<file path="config.mk">
export PLATFORM = ihp-sg13g2
export DESIGN_NAME = flag_unit
export DESIGN_NICKNAME = d
export VERILOG_FILES = /design/src/rtl/wisc_pkg.sv /design/src/rtl/flag_mask_decode.sv /design/src/rtl/flag_unit.sv
export SDC_FILE = /design/constraint.sdc
export NUM_CORES = 1
export LEC_CHECK = 0
export BUFFER_PORTS_ARGS = -buffer_cell sg13g2_buf_4
export CELL_PAD_IN_SITES_DETAIL_PLACEMENT = 0
export CELL_PAD_IN_SITES_GLOBAL_PLACEMENT = 1
export CORE_AREA = 20 20 96 99
export CTS_CLUSTER_SIZE = 7
export DETAILED_ROUTE_END_ITERATION = 12
export DIE_AREA = 0 0 116 119
export HOLD_SLACK_MARGIN = 0.15
export PLACE_DENSITY_LB_ADDON = 0.3
export SETUP_SLACK_MARGIN = 0.4
export SYNTH_ARGS = -nofsm -noshare
export SYNTH_HDL_FRONTEND = slang
export SYNTH_SLANG_ARGS = --single-unit
</file>
<file path="constraint.sdc">
create_clock -name clk -period 2.15 [get_ports clk]
set_input_delay 0.43 -clock clk [delete_from_list [all_inputs] [get_ports clk]]
set_output_delay 0.43 -clock clk [all_outputs]
set_load 0.02 [all_outputs]
</file>
<file path="src/rtl/wisc_pkg.sv">
`default_nettype none
// ============================================================================
// Module      : wisc_pkg
// Description : Shared WISC pipeline definitions: opcode encodings, NVZ flag
//               bit positions, flag vector type and a masked-merge helper.
// Ports       : none (package)
// Revision    : 1.0 - initial release
// ============================================================================
package wisc_pkg;

  localparam logic [3:0] OP_ADD    = 4'h0;
  localparam logic [3:0] OP_SUB    = 4'h1;
  localparam logic [3:0] OP_XOR    = 4'h2;
  localparam logic [3:0] OP_RED    = 4'h3;
  localparam logic [3:0] OP_SLL    = 4'h4;
  localparam logic [3:0] OP_SRA    = 4'h5;
  localparam logic [3:0] OP_ROR    = 4'h6;
  localparam logic [3:0] OP_PADDSB = 4'h7;
  localparam logic [3:0] OP_LW     = 4'h8;
  localparam logic [3:0] OP_SW     = 4'h9;
  localparam logic [3:0] OP_LLB    = 4'hA;
  localparam logic [3:0] OP_LHB    = 4'hB;
  localparam logic [3:0] OP_B      = 4'hC;
  localparam logic [3:0] OP_BR     = 4'hD;
  localparam logic [3:0] OP_PCS    = 4'hE;
  localparam logic [3:0] OP_HLT    = 4'hF;

  localparam int FLG_Z = 2;
  localparam int FLG_V = 1;
  localparam int FLG_N = 0;

  typedef logic [2:0] flags_t;

  // Bits selected by mask come from upd, the rest keep old.
  function automatic flags_t merge_flags(input flags_t old, input flags_t upd,
                                         input flags_t mask);
    return (old & ~mask) | (upd & mask);
  endfunction

endpackage : wisc_pkg
`default_nettype wire

</file>
<file path="src/rtl/flag_mask_decode.sv">
`default_nettype none
// ============================================================================
// Module      : flag_mask_decode
// Description : Maps an opcode to the set of NVZ flags it updates.
// Ports       : opcode_i  in  4  instruction opcode
//               mask_o    out 3  update mask {Z,V,N}
// Revision    : 1.0 - initial release
// ============================================================================
module flag_mask_decode
  import wisc_pkg::*;
(
  input  logic [3:0] opcode_i,
  output flags_t     mask_o
);

  always_comb begin
    mask_o = '0;
    case (opcode_i)
      OP_ADD, OP_SUB: begin
        mask_o[FLG_Z] = 1'b1;
        mask_o[FLG_V] = 1'b1;
        mask_o[FLG_N] = 1'b1;
      end
      OP_XOR, OP_SLL, OP_SRA, OP_ROR: begin
        mask_o[FLG_Z] = 1'b1;
      end
      default: mask_o = '0;
    endcase
  end

endmodule : flag_mask_decode
`default_nettype wire

</file>
<file path="src/rtl/flag_unit.sv">
`default_nettype none
// ============================================================================
// Module      : flag_unit
// Description : Architectural NVZ flag register fed from the EX stage, with
//               either a same-cycle bypass to an ID branch (FWD_EN=1) or a
//               one-cycle stall request (FWD_EN=0), plus a saturating count
//               of flag-hazard cycles.
// Ports       : clk, rst_n                  clock, async active-low reset
//               ex_valid/ex_flush/ex_stall  EX instruction qualifiers
//               ex_opcode [3:0]             EX opcode
//               alu_result [15:0], alu_ovfl ALU outputs
//               id_is_branch                ID branch needs flags
//               F [2:0]                     flags to branch logic {Z,V,N}
//               F_q [2:0]                   architectural flag register
//               flag_stall                  stall request (FWD_EN=0 only)
//               hazard_cnt [CNT_W-1:0]      saturating hazard counter
// Revision    : 1.0 - initial release
// ============================================================================
module flag_unit
  import wisc_pkg::*;
#(
  parameter int FWD_EN = 1,
  parameter int CNT_W  = 16
) (
  input  logic             clk,
  input  logic             rst_n,
  input  logic             ex_valid,
  input  logic             ex_flush,
  input  logic             ex_stall,
  input  logic [3:0]       ex_opcode,
  input  logic [15:0]      alu_result,
  input  logic             alu_ovfl,
  input  logic             id_is_branch,
  output logic [2:0]       F,
  output logic [2:0]       F_q,
  output logic             flag_stall,
  output logic [CNT_W-1:0] hazard_cnt
);

  flags_t            w_mask;
  flags_t            w_new;
  flags_t            w_merged;
  logic [3:0]        w_opcode;
  logic              w_wr_en;
  logic              w_hazard;
  logic              w_hazard_live;
  flags_t            flags_q, flags_d;
  logic [CNT_W-1:0]  cnt_q, cnt_d;

  // Bubbles decode as HLT so a stale/undefined opcode never reaches the mask.
  assign w_opcode = ex_valid ? ex_opcode : OP_HLT;

  flag_mask_decode u_mask (
    .opcode_i (w_opcode),
    .mask_o   (w_mask)
  );

  always_comb begin
    w_new        = '0;
    w_new[FLG_Z] = ~|alu_result;
    w_new[FLG_V] = alu_ovfl;
    w_new[FLG_N] = alu_result[15];
  end

  assign w_merged = merge_flags(flags_q, w_new, w_mask);

  // A stalled EX instruction is still in flight (it will write later), so it
  // counts as a hazard; a flushed one never writes, so it does not.
  assign w_wr_en  = ex_valid & ~ex_flush & ~ex_stall & (|w_mask);
  assign w_hazard = id_is_branch & ex_valid & ~ex_flush & (|w_mask);

  // Keeps F and flag_stall quiet while reset is held, independent of inputs.
  assign w_hazard_live = w_hazard & rst_n;

  assign flags_d = w_wr_en ? w_merged : flags_q;
  assign cnt_d   = (w_hazard && !(&cnt_q)) ? cnt_q + CNT_W'(1) : cnt_q;

  always_ff @(posedge clk or negedge rst_n) begin
    if (!rst_n) begin
      flags_q <= '0;
      cnt_q   <= '0;
    end else begin
      flags_q <= flags_d;
      cnt_q   <= cnt_d;
    end
  end

  generate
    if (FWD_EN != 0) begin : g_fwd
      assign F          = w_hazard_live ? w_merged : flags_q;
      assign flag_stall = 1'b0;
    end else begin : g_stall
      assign F          = flags_q;
      assign flag_stall = w_hazard_live;
    end
  endgenerate

  assign F_q        = flags_q;
  assign hazard_cnt = cnt_q;

endmodule : flag_unit
`default_nettype wire
</file>
==> parameters.txt, run 1 <==
Parameter                              Value

Setup path
  Data arrival time of the worst path    about 1200 ps
  Worst EP required    around 1700 ps
  Most frequent cell on the critical path    sg13g2_buf_4
  Slowest stage cell on the critical path    sg13g2_and3_1
  Cell Chain, Critical Path    buf_4 -> nand2b_2 -> nor3_1 -> and3_1 -> mux2_1 -> buf_4
  Max FO, Critical Path    7
  Critical Path Max Stage Delay    between 150 and 200 ps
  Kind of start point of the critical path    input pin
  Class of the most critical setup path    in2out
  Nature of the critical path endpoint    primary output
  Number of cells on the worst reg-to-reg path    5

Synthesis
  Number of distinct library cells after synthesis    26
  Synth Instances    106
  Largest cells by area after synthesis    sg13g2_dfrbpq_1, sg13g2_mux2_1, sg13g2_and3_1, sg13g2_a21oi_1, sg13g2_nand2_1
  Most common library cells after synthesis    sg13g2_dfrbpq_1, sg13g2_mux2_1, sg13g2_nand2_1
  Mapped Avg Cell Area    around 18 um2
  Combined area of all synthesized cells    about 1900 um2
  Share of synthesized area occupied by flip-flops and latches    between 40% and 50%
  Cell type contributing the most total cell area after synthesis    sg13g2_dfrbpq_1
  Fraction of post-synthesis cell area in the top cell type by area    48.49%
  Cell with the most instances after synthesis    sg13g2_dfrbpq_1
  Post-Syn Nets    roughly 130
  Count of state elements after synthesis    19
  Synth Warn #    1
  Primary FF master, synth    sg13g2_dfrbpq_1

STA
  Number of hold violations in the final report    0
  Number of max-slew violations in the final report    0
  Share of the cycle needed by the critical path after routing    77.82%
  Final critical delay including setup and external delays    1673 ps
  Setup_tns    0 ps
  Max Clk Rate    between 500 and 600 MHz
  Slew of the pin with the lowest slew margin    361.8 ps
  Slew Limit Headroom    between 80 and 90%
  Count of endpoints failing setup in the final report    0
  RSZ-0062 raised after global routing    false
  Max-fanout violation count    0
  Final setup skew    about 1.9 ps

Clocking
  Root buf cell    sg13g2_buf_4
  Buffer count from post-CTS setup fixing    0
  Number of buffers created by CTS    5
  Post-CTS resize count    0
  Number of H-tree levels    2
  Clock tree from TritonCTS    built
  Clock transition time at the flip-flop clock pins of the worst setup and hold paths    about 40 ps
  Clk Latency, worst-skew pair    about 180 ps
  Clk sink count    19
  Clock buffer depth    2
  # hold bufs at CTS    0

GRT
  Number of antenna violations at the first check in global routing    0
  Pin count of the biggest net entering global routing    9
  Vias in the first global route    slightly above 1000
  Total Routing Usage GR    4.437%
  Global-route wire length before repair    between 6000 and 7000 um
  Overflow left after global routing    0

Power
  Post-layout power    between 0.8 and 0.9 mW
  P per Cell Area    314.8 nW/um2
  Max IR drop VDD    4.296 mV
  Leakage component of the power    ~210 nW

Place
  Half-perimeter wire length of the detailed placement result    ~3600 um
  Post-Place Cells    ~160
  Input/output buffers    48
  Placer Congestion    ~0.52

Routing
  Final ANT Viol Nets    0
  Iteration count of the initial detailed-routing pass    4
  Number of design-rule violations left by the first detailed-router iteration    between 40 and 50
  Metal3 wire length    approximately 1800 um
  DRC violations left    0
  Via-per-instance ratio    5.714
  Per-cell routed wire length    approximately 27 um
  Metal4 layer wire length in the routed design    between 20 and 25 um
  Post-Route WL    approximately 4300 um
  Total via count after detailed routing    920
  Wire length on Metal2    about 2400 um

Final layout
  Finished Layout Cells    161
  # diodes    0
  Combined area of the multi-input logic cells    918.1 um2
  FF/Latch Area    between 900 and 1000 um2
  Nets@finish    roughly 190
  Layout filler cell count    ~350
  Share of cells above drive strength 1    about a third
  Layout Area Growth over Synthesis    39.41%

Floorplan
  Count of boundary I/O pins    50
  Number of placement rows    20
  Die Y-Extent    between 100 and 150 um
  Initial standard-cell utilization of the core    roughly 33%
  Number of tapcells    0
  Floorplan core area    around 5700 um2
  Die area    ~14000 um2
  Chip Width    116 um

Flow run
  Number of violations of the max-capacitance limit    0

Min path
  Number of cells on the worst hold path    1
  Tightest Hold Check Type    reg2reg

Run status
  Status    finished clean
-- metrics by stage --
stage          hold slack, ps  area [um2]  setup slack (ps)  utilization, %
2_1_floorplan           330.9        1920             607.8               -
3_3_place_gp            296.1        2591             446.4           45.19
3_5_place_dp            302.9        2591             413.7           45.19
4_1_cts                 314.7        2669             413.5           46.55
5_1_grt                 329.2        2676             412.1           46.68
6_report                312.6        2676             476.9           46.68
-- worst max-delay path, delay by kind of cell --
family | cells | cell delay [ps]
and+or+nand+nor | 3 | 500
muxes | 1 | 180
buffers and inverters | 2 | 150
-- sequential cells by signal (all words and copies together), names as in the netlist --
name	cells
F_q	3
hazard_cnt	16
-- area by class of cell --
type / instances / area share, %
clock inverters: 1 / 0.2034
tie cells: 1 / 0.2712
multi-input cells: 80 / 34.31
repair buffers: 52 / 27.12
clock buffers: 5 / 2.712
inverters: 3 / 0.6102
flip-flops and latches: 19 / 34.78
-- layer usage --
metal / vias to the layer above / part of all wire, % / track usage [%]
Metal4: 0 / 0.49 / 0
Metal3: 9 / 43 / 7.054
Metal1: 510 / - / -
Metal2: 401 / 57 / 11.28
Metal5: - / 0 / 0
-- final timing paths --
kind                                                  end  slack (ps)                 startpoint
worst max-delay path                                 F[0]         480               ex_opcode[3]
worst min-delay path            hazard_cnt[7]$_DFFE_PN0P_         310  hazard_cnt[7]$_DFFE_PN0P_
worst max register to register  hazard_cnt[7]$_DFFE_PN0P_         790  hazard_cnt[1]$_DFFE_PN0P_
worst min register to register  hazard_cnt[7]$_DFFE_PN0P_         310  hazard_cnt[7]$_DFFE_PN0P_
max in group asynchronous       hazard_cnt[1]$_DFFE_PN0P_        1400                      rst_n
min in group asynchronous       hazard_cnt[7]$_DFFE_PN0P_         450                      rst_n
-- cells by family (layout without fill, tap and decap cells) --
family / count (synthesis) / in the layout / share of synthesized area, %
compound gates: 10 / 10 / 4.915
xor+xnor: 4 / 4 / 3.025
buf+inv: 6 / 61 / 3.686
flops: 19 / 19 / 48.49
mux: 11 / 11 / 10.40
other cells: 1 / 1 / 0.3781
simple gates: 55 / 55 / 29.11
-- cell usage in the layout, fill, tap and decap left out --
cell	instances
sg13g2_buf_4	53
sg13g2_dfrbpq_1	19
sg13g2_mux2_1	11
sg13g2_nand2_1	10
sg13g2_a21oi_1	8
sg13g2_and3_1	6
sg13g2_nor4_1	6
sg13g2_nand4_1	6
sg13g2_and2_1	5
sg13g2_nor2_1	5
sg13g2_inv_1	4
sg13g2_buf_1	4
sg13g2_nand2b_1	3
sg13g2_and4_1	3
sg13g2_nand3_1	3
sg13g2_nor3_1	2
sg13g2_xnor2_1	2
sg13g2_xor2_1	2
sg13g2_nand2b_2	1
sg13g2_nor3_2	1
sg13g2_o21ai_1	1
sg13g2_nor4_2	1
sg13g2_a21o_1	1
sg13g2_nor2b_1	1
sg13g2_nand3b_1	1
sg13g2_or4_1	1
sg13g2_tielo	1
-- power by group --
group          internal, mW  total [mW]  switching [mW]
clock network        0.0867       0.162          0.0750
logic                0.0800       0.138          0.0584
registers             0.520       0.542          0.0222
Note: power is estimated with default switching activity, not from simulation.
==> inputs of run 2 (changes only) <==
- ABC_AREA: default -> 1
- CORE_AREA: 20 20 96 99 -> 20 20 100 103
- DIE_AREA: 0 0 116 119 -> 0 0 120 123
- clock period: 2.15 -> 1.7 ns (I/O delays scaled with it)
==> run 2 against run 1 <==
Against the previous run:
- area after synthesis increased by 13%
- sequential cell count unchanged
- global-route usage increased by 1.1 points
==> parameters.txt, run 2 <==
Parameter                              Value

Run status
  Status    finished clean

Synthesis
  Synth Warn #    1 (unchanged)
  Largest cells by area after synthesis    sg13g2_dfrbpq_1, sg13g2_nand2_2, sg13g2_nand3_1, sg13g2_nand2_1, sg13g2_inv_1
  Xor/xnor cell area share of the yosys netlist    4.694% (+1.7 points)
  Main combinational cell family by area after synthesis    simple AND/OR/NAND/NOR gates
  Multiplexer share of the synthesized area    0% (-10 points)
  Cell with the most instances after synthesis    sg13g2_nand2_2
  Complex-gate fraction of the synthesized area    6.454% (+1.5 points)
  Primary FF master, synth    sg13g2_dfrbpq_1
  Synth Instances    153 (+44%)
  Share of synthesized area occupied by flip-flops and latches    43.00% (-5.5 points)
  Most common library cells after synthesis    sg13g2_nand2_2, sg13g2_dfrbpq_1, sg13g2_inv_1, sg13g2_nand2_1, sg13g2_nand3_1
  Simple-gate share of the synthesized area    37.89% (+8.8 points)
  Count of state elements after synthesis    19 (unchanged)
  Post-Syn Nets    180 (+35%)
  Fraction of post-synthesis cell area in the top cell type by area    43.00% (-5.5 points)
  Combined area of all synthesized cells    2165 um2 (+13%)
  Number of distinct library cells after synthesis    20 (-23%)
  Cell type contributing the most total cell area after synthesis    sg13g2_dfrbpq_1
  Mapped Avg Cell Area    14.15 um2 (-22%)

Flow run
  Number of violations of the max-capacitance limit    0 (unchanged)

STA
  Slew Limit Headroom    90.94% (+5.4 points)
  Number of hold violations in the final report    0 (unchanged)
  Slew of the pin with the lowest slew margin    227.1 ps (-134.6 ps)
  Setup_tns    0 ps (unchanged)
  Final critical delay including setup and external delays    ~1600 ps
  Final setup skew    5.473 ps (+3.566 ps)
  RSZ-0062 raised after global routing    true
  Count of endpoints failing setup in the final report    0 (unchanged)
  Share of the cycle needed by the critical path after routing    between 90 and 100%
  Max-fanout violation count    0 (unchanged)
  Slack of the critical path    144.6 ps (-332.3 ps)
  Number of max-slew violations in the final report    0 (unchanged)
  Worst-case hold slack    301.8 ps (-10.78 ps)
  Max Clk Rate    between 600 and 700 MHz

Power
  Leakage component of the power    199.2 nW (-4.6%)
  Post-layout power    1.187 mW (+41%)
  P per Cell Area    330.2 nW/um2 (+4.9%)
  Max IR drop VDD    7.316 mV (+70%)

Routing
  Iteration count of the initial detailed-routing pass    4 (unchanged)
  Via-per-instance ratio    5.066 (-11%)
  Per-cell routed wire length    21.99 um (-18%)
  Total via count after detailed routing    1312 (+43%)
  Final ANT Viol Nets    0 (unchanged)
  Post-Route WL    5696 um (+32%)
  DRC violations left    0 (unchanged)
  Number of design-rule violations left by the first detailed-router iteration    56 (+14%)

Floorplan
  Die Y-Extent    123 um (+3.4%)
  Count of boundary I/O pins    50 (unchanged)
  Floorplan core area    6325 um2 (+10%)
  Chip Width    120 um (+3.4%)
  Number of placement rows    21 (+5.0%)
  Initial standard-cell utilization of the core    34.22% (+0.74 points)
  Die area    14760 um2 (+6.9%)
  Number of tapcells    0 (unchanged)

Clocking
  Clock tree from TritonCTS    built
  Number of H-tree levels    2 (unchanged)
  Clock transition time at the flip-flop clock pins of the worst setup and hold paths    40 ps (about the same)
  Number of buffers created by CTS    5 (unchanged)
  Root buf cell    sg13g2_buf_4
  Clock buffer depth    2 (unchanged)
  Clk Latency, worst-skew pair    190 ps (about the same)
  Clk sink count    19 (unchanged)

GRT
  Vias in the first global route    1446 (+43%)
  Pin count of the biggest net entering global routing    9 (unchanged)
  Total Routing Usage GR    5.543% (+1.1 points)
  Global-route wire length before repair    9086 um (+36%)
  Number of antenna violations at the first check in global routing    0 (unchanged)
  Overflow left after global routing    0 (unchanged)

Final layout
  Final core area utilization    56.83% (+10 points)
  Share of cells above drive strength 1    47.10% (+12 points)
  Max FFs per register    16 (unchanged)
  Layout filler cell count    350 (+1.4%)
  Commonest non-fill, non-tap cells in the layout    sg13g2_buf_4, sg13g2_buf_1, sg13g2_nand2_2
  Most common cell after layout, fill and taps aside    sg13g2_buf_4
  Layout Area Growth over Synthesis    66.05%
  Nets@finish    285 (+51%)
  # diodes    0 (unchanged)

Setup path
  Max FO, Critical Path    6 (-1)
  Class of the most critical setup path    in2reg
  Kind of start point of the critical path    input pin
  Data arrival time of the worst path    1630 ps (+390 ps)
  Nature of the critical path endpoint    register
  Worst EP required    1770 ps (+50 ps)

Place
  Half-perimeter wire length of the detailed placement result    4006 um (+9.9%)
  Worst setup timing slack at the placement stage    65.96 ps (-347.7 ps)
  Input/output buffers    48 (unchanged)
  Placer Congestion    0.5743 (+9.9%)

Min path
  Tightest Hold Check Type    reg2reg
run 2: cell types whose count changed in the layout (fill, tap and decap cells not counted), moves of 6 or more:
| cell | change |
|---|---|
| sg13g2_buf_1 | +44 |
| sg13g2_o21ai_1 | +6 |
| sg13g2_inv_1 | +9 |
| sg13g2_nand3_1 | +15 |
| sg13g2_and3_1 | -6 |
| sg13g2_mux2_1 | -11 |
| sg13g2_nand2_2 | +33 |
| sg13g2_nor4_1 | -6 |
run 2: power breakdown:
| part | switching (mW) | internal [mW] |
|---|---|---|
| Sequential | 0.0172 | 0.648 |
| Clock | 0.105 | 0.123 |
| Combinational | 0.137 | 0.158 |
| Total | 0.259 | 0.928 |
run 2: cell type report:
class | instances | area [um2] | area share [%]
repair buffers | 103 | 1232 | 34.28
inverters | 18 | 123.4 | 3.433
clock inverters | 1 | 5.443 | 0.1514
multi-input cells | 110 | 1201 | 33.42
tie cells | 1 | 7.258 | 0.2019
flip-flops and latches | 19 | 938.0 | 26.10
clock buffers | 7 | 87.09 | 2.423
run 2: final timing paths:
path	slack (ps)	from	to	cells past startpoint
worst max-delay path	140	ex_valid	F_q[2]$_DFFE_PN0P_	18
worst min-delay path	300	hazard_cnt[8]$_DFFE_PN0P_	hazard_cnt[8]$_DFFE_PN0P_	2
worst max register to register	280	hazard_cnt[3]$_DFFE_PN0P_	hazard_cnt[5]$_DFFE_PN0P_	12
worst min register to register	300	hazard_cnt[8]$_DFFE_PN0P_	hazard_cnt[8]$_DFFE_PN0P_	2
max in group asynchronous	1060	rst_n	hazard_cnt[3]$_DFFE_PN0P_	2
min in group asynchronous	350	rst_n	hazard_cnt[4]$_DFFE_PN0P_	1
run 2: repair_timing:
item | 4_1_cts | 5_1_grt
hold buffers | 0 | 0
pin swaps | 11 | 8
endpoints found under the setup margin | 19 | 22
resized for setup | 32 | 16
setup buffers | 34 | 6
run 2: stage by stage:
stage,std cells,instance area (um2)
2_1_floorplan,153,2170
3_3_place_gp,211,2925
3_5_place_dp,211,2925
4_1_cts,253,3466
5_1_grt,259,3594
6_report,259,3594
run 2: kinds of logic after synthesis:
| kind of cell | count (synthesis) |
|---|---|
| AND/OR/NAND/NOR | 88 |
| XOR/XNOR | 7 |
| flip-flops | 19 |
| other | 1 |
| AO/OA/AOI/OAI | 15 |
| buffers and inverters | 23 |
run 2: metal layers:
| layer | GRT usage (%) | routed length (um) | up-vias |
|---|---|---|---|
| Metal1 | - | - | 726 |
| Metal2 | 13.22 | 3099 | 559 |
| Metal3 | 8.894 | 2443 | 27 |
| Metal4 | 0.5653 | 154 | 0 |
| Metal5 | 0 | 0 | - |
run 2: worst max-delay path, cell delays in order:
cell and delay, ps:
sg13g2_buf_16 50, sg13g2_inv_8 20, sg13g2_buf_1 60, sg13g2_buf_1 70, sg13g2_buf_1 70, sg13g2_buf_1 60
sg13g2_buf_1 70, sg13g2_buf_1 70, sg13g2_buf_1 60, sg13g2_buf_1 60, sg13g2_buf_1 60, sg13g2_buf_1 60
sg13g2_buf_1 60, sg13g2_buf_2 80, sg13g2_nor4_2 150, sg13g2_buf_4 160, sg13g2_nor2_2 50, sg13g2_a21oi_2 60
==> inputs of run 3 (changes only) <==
- CORE_AREA: 20 20 100 103 -> 20 20 115 118
- DIE_AREA: 0 0 120 123 -> 0 0 135 138
==> run 3 against run 2 <==
Against the previous run:
- fmax grew 1.3%
- largest cell class is now multi-input gates
- critical path type is now in2out
- core utilization shrank 18 points
- register-to-register slack lost 80 ps
==> parameters.txt, run 3 (same netlist as run 2, synthesis figures left out) <==
Parameter                              Value

Run status
  Status    finished clean

STA
  Slew of the pin with the lowest slew margin    212.3 ps (-14.83 ps)
  Max Clk Rate    651.3 MHz (+1.3%)
  Share of the cycle needed by the critical path after routing    90.32% (-1.2 points)
  Final setup skew    5.971 ps (+0.4973 ps)
  RSZ-0062 raised after global routing    true
  Count of endpoints failing setup in the final report    0 (unchanged)
  Max-fanout violation count    0 (unchanged)
  Slew Limit Headroom    91.53% (+0.59 points)
  Final critical delay including setup and external delays    1535 ps (-20.02 ps)
  Number of max-slew violations in the final report    0 (unchanged)
  Number of hold violations in the final report    0 (unchanged)
  Slack of the critical path    164.6 ps (+20.02 ps)
  Setup_tns    0 ps (unchanged)

Final layout
  Share of cells above drive strength 1    46.61% (-0.49 points)
  # diodes    0 (unchanged)
  Nets@finish    277 (-2.8%)
  Layout filler cell count    604 (+73%)
  Most common cell after layout, fill and taps aside    sg13g2_buf_4
  Layout Area Growth over Synthesis    61.19%
  Max FFs per register    16 (unchanged)
  Commonest non-fill, non-tap cells in the layout    sg13g2_buf_4, sg13g2_buf_1, sg13g2_nand2_2

Floorplan
  Number of placement rows    25 (+19%)
  Initial standard-cell utilization of the core    24.22% (-10 points)
  Chip Width    135 um (+13%)
  Die area    18630 um2 (+26%)
  Die Y-Extent    138 um (+12%)
  Floorplan core area    8936 um2 (+41%)
  Count of boundary I/O pins    50 (unchanged)
  Number of tapcells    0 (unchanged)

GRT
  Pin count of the biggest net entering global routing    9 (unchanged)
  Number of antenna violations at the first check in global routing    0 (unchanged)
  Overflow left after global routing    0 (unchanged)
  Vias in the first global route    1374 (-5.0%)
  Total Routing Usage GR    4.043% (-1.5 points)
  Global-route wire length before repair    8388 um (-7.7%)

Setup path
  Data arrival time of the worst path    1200 ps (-430 ps)
  Cell Chain, Critical Path    buf_16 -> inv_8 -> nor2_2 -> inv_2 -> a21oi_2 -> buf_1 -> inv_1 -> nor4_2 -> a21o_1 -> inv_1 -> a21oi_2 -> buf_8
  Worst EP required    1360 ps (-410 ps)
  Critical Path Max Stage Delay    130 ps (-30 ps)
  Slowest stage cell on the critical path    sg13g2_nor4_2
  Worst reg-to-reg setup slack    200 ps (-80 ps)
  Max FO, Critical Path    3 (-3)
  Nature of the critical path endpoint    primary output
  Class of the most critical setup path    in2out
  Kind of start point of the critical path    input pin

Clocking
  Clock transition time at the flip-flop clock pins of the worst setup and hold paths    40 ps (about the same)
  Clock buffer depth    2 (unchanged)
  Number of buffers created by CTS    5 (unchanged)
  Root buf cell    sg13g2_buf_4
  # hold bufs at CTS    0 (unchanged)
  Number of H-tree levels    2 (unchanged)
  Clk Latency, worst-skew pair    190 ps (about the same)
  Clk sink count    19 (unchanged)
  Clock tree from TritonCTS    built

Routing
  Final ANT Viol Nets    0 (unchanged)
  Iteration count of the initial detailed-routing pass    4 (unchanged)
  Post-Route WL    5436 um (-4.6%)
  Total via count after detailed routing    1248 (-4.9%)
  Number of design-rule violations left by the first detailed-router iteration    43 (-23%)
  Via-per-instance ratio    4.972 (-1.8%)
  Per-cell routed wire length    21.66 um (-1.5%)
  DRC violations left    0 (unchanged)

Place
  Worst setup timing slack at the placement stage    26.30 ps (-39.66 ps)
  Half-perimeter wire length of the detailed placement result    4056 um (+1.3%)
  Input/output buffers    48 (unchanged)
  Placer Congestion    0.5795 (+0.91%)

Power
  P per Cell Area    335.0 nW/um2 (+1.5%)
  Leakage component of the power    359.2 nW (+80%)
  Max IR drop VDD    2.865 mV (-61%)

Flow run
  Number of violations of the max-capacitance limit    0 (unchanged)

Min path
  Tightest Hold Check Type    reg2reg
-- run 3: stage by stage --
step	area [um2]	instances	hold slack (ps)	power [mW]	utilization (%)
floorplan	2170	153	321.1	0.7618	-
global placement	2947	213	300.8	0.8834	32.97
detailed placement	2947	213	300.0	0.8835	32.97
CTS	3378	246	311.0	1.150	37.81
global route	3489	251	332.1	1.219	39.05
finish	3489	251	315.7	1.169	39.05
-- run 3: path summary, 6_finish.rpt --
kind / startpoint / endpoint / depth (start not counted)
setup / recovery: ex_valid / F[2] / 12
hold / removal: hazard_cnt[8]$_DFFE_PN0P_ / hazard_cnt[8]$_DFFE_PN0P_ / 2
setup reg to reg: hazard_cnt[1]$_DFFE_PN0P_ / hazard_cnt[3]$_DFFE_PN0P_ / 17
hold reg to reg: hazard_cnt[8]$_DFFE_PN0P_ / hazard_cnt[8]$_DFFE_PN0P_ / 2
max in group asynchronous: rst_n / hazard_cnt[1]$_DFFE_PN0P_ / 2
min in group asynchronous: rst_n / hazard_cnt[7]$_DFFE_PN0P_ / 1
-- run 3: power by group --
group / total, mW / switching [mW] / internal (mW)
Combinational: 0.277 / 0.125 / 0.152
Clock: 0.229 / 0.105 / 0.123
Sequential: 0.664 / 0.0162 / 0.647
Total: 1.17 / 0.247 / 0.922
-- run 3: routing by layer --
metal,up-vias,wire [um],global-route usage (%)
Metal5,-,0,0
Metal4,0,39,0
Metal3,12,2787,7.787
Metal2,531,2609,8.389
Metal1,705,-,-
-- run 3: final cells by class --
| type | instances | area, um2 | area share [%] |
|---|---|---|---|
| clock buffers | 7 | 87.09 | 2.496 |
| clock inverters | 1 | 5.443 | 0.1560 |
| inverters | 18 | 116.1 | 3.328 |
| multi-input cells | 110 | 1172 | 33.59 |
| flip-flops and latches | 19 | 938.0 | 26.89 |
| tie cells | 1 | 7.258 | 0.2080 |
| repair buffers | 95 | 1163 | 33.33 |
-- run 3: worst max-delay path, delay by kind of cell --
| family | cells | cell delay (ps) |
|---|---|---|
| buf+inv | 7 | 390 |
| compound gates | 3 | 260 |
| simple gates | 2 | 200 |
-- run 3: repair_timing --
item | 4_1_cts | 5_1_grt
cloned | 0 | 0
resized for setup | 25 | 13
setup buffers | 25 | 5
endpoints found under the setup margin | 19 | 19
pin swaps | 10 | 12
hold endpoints to repair | 0 | 0
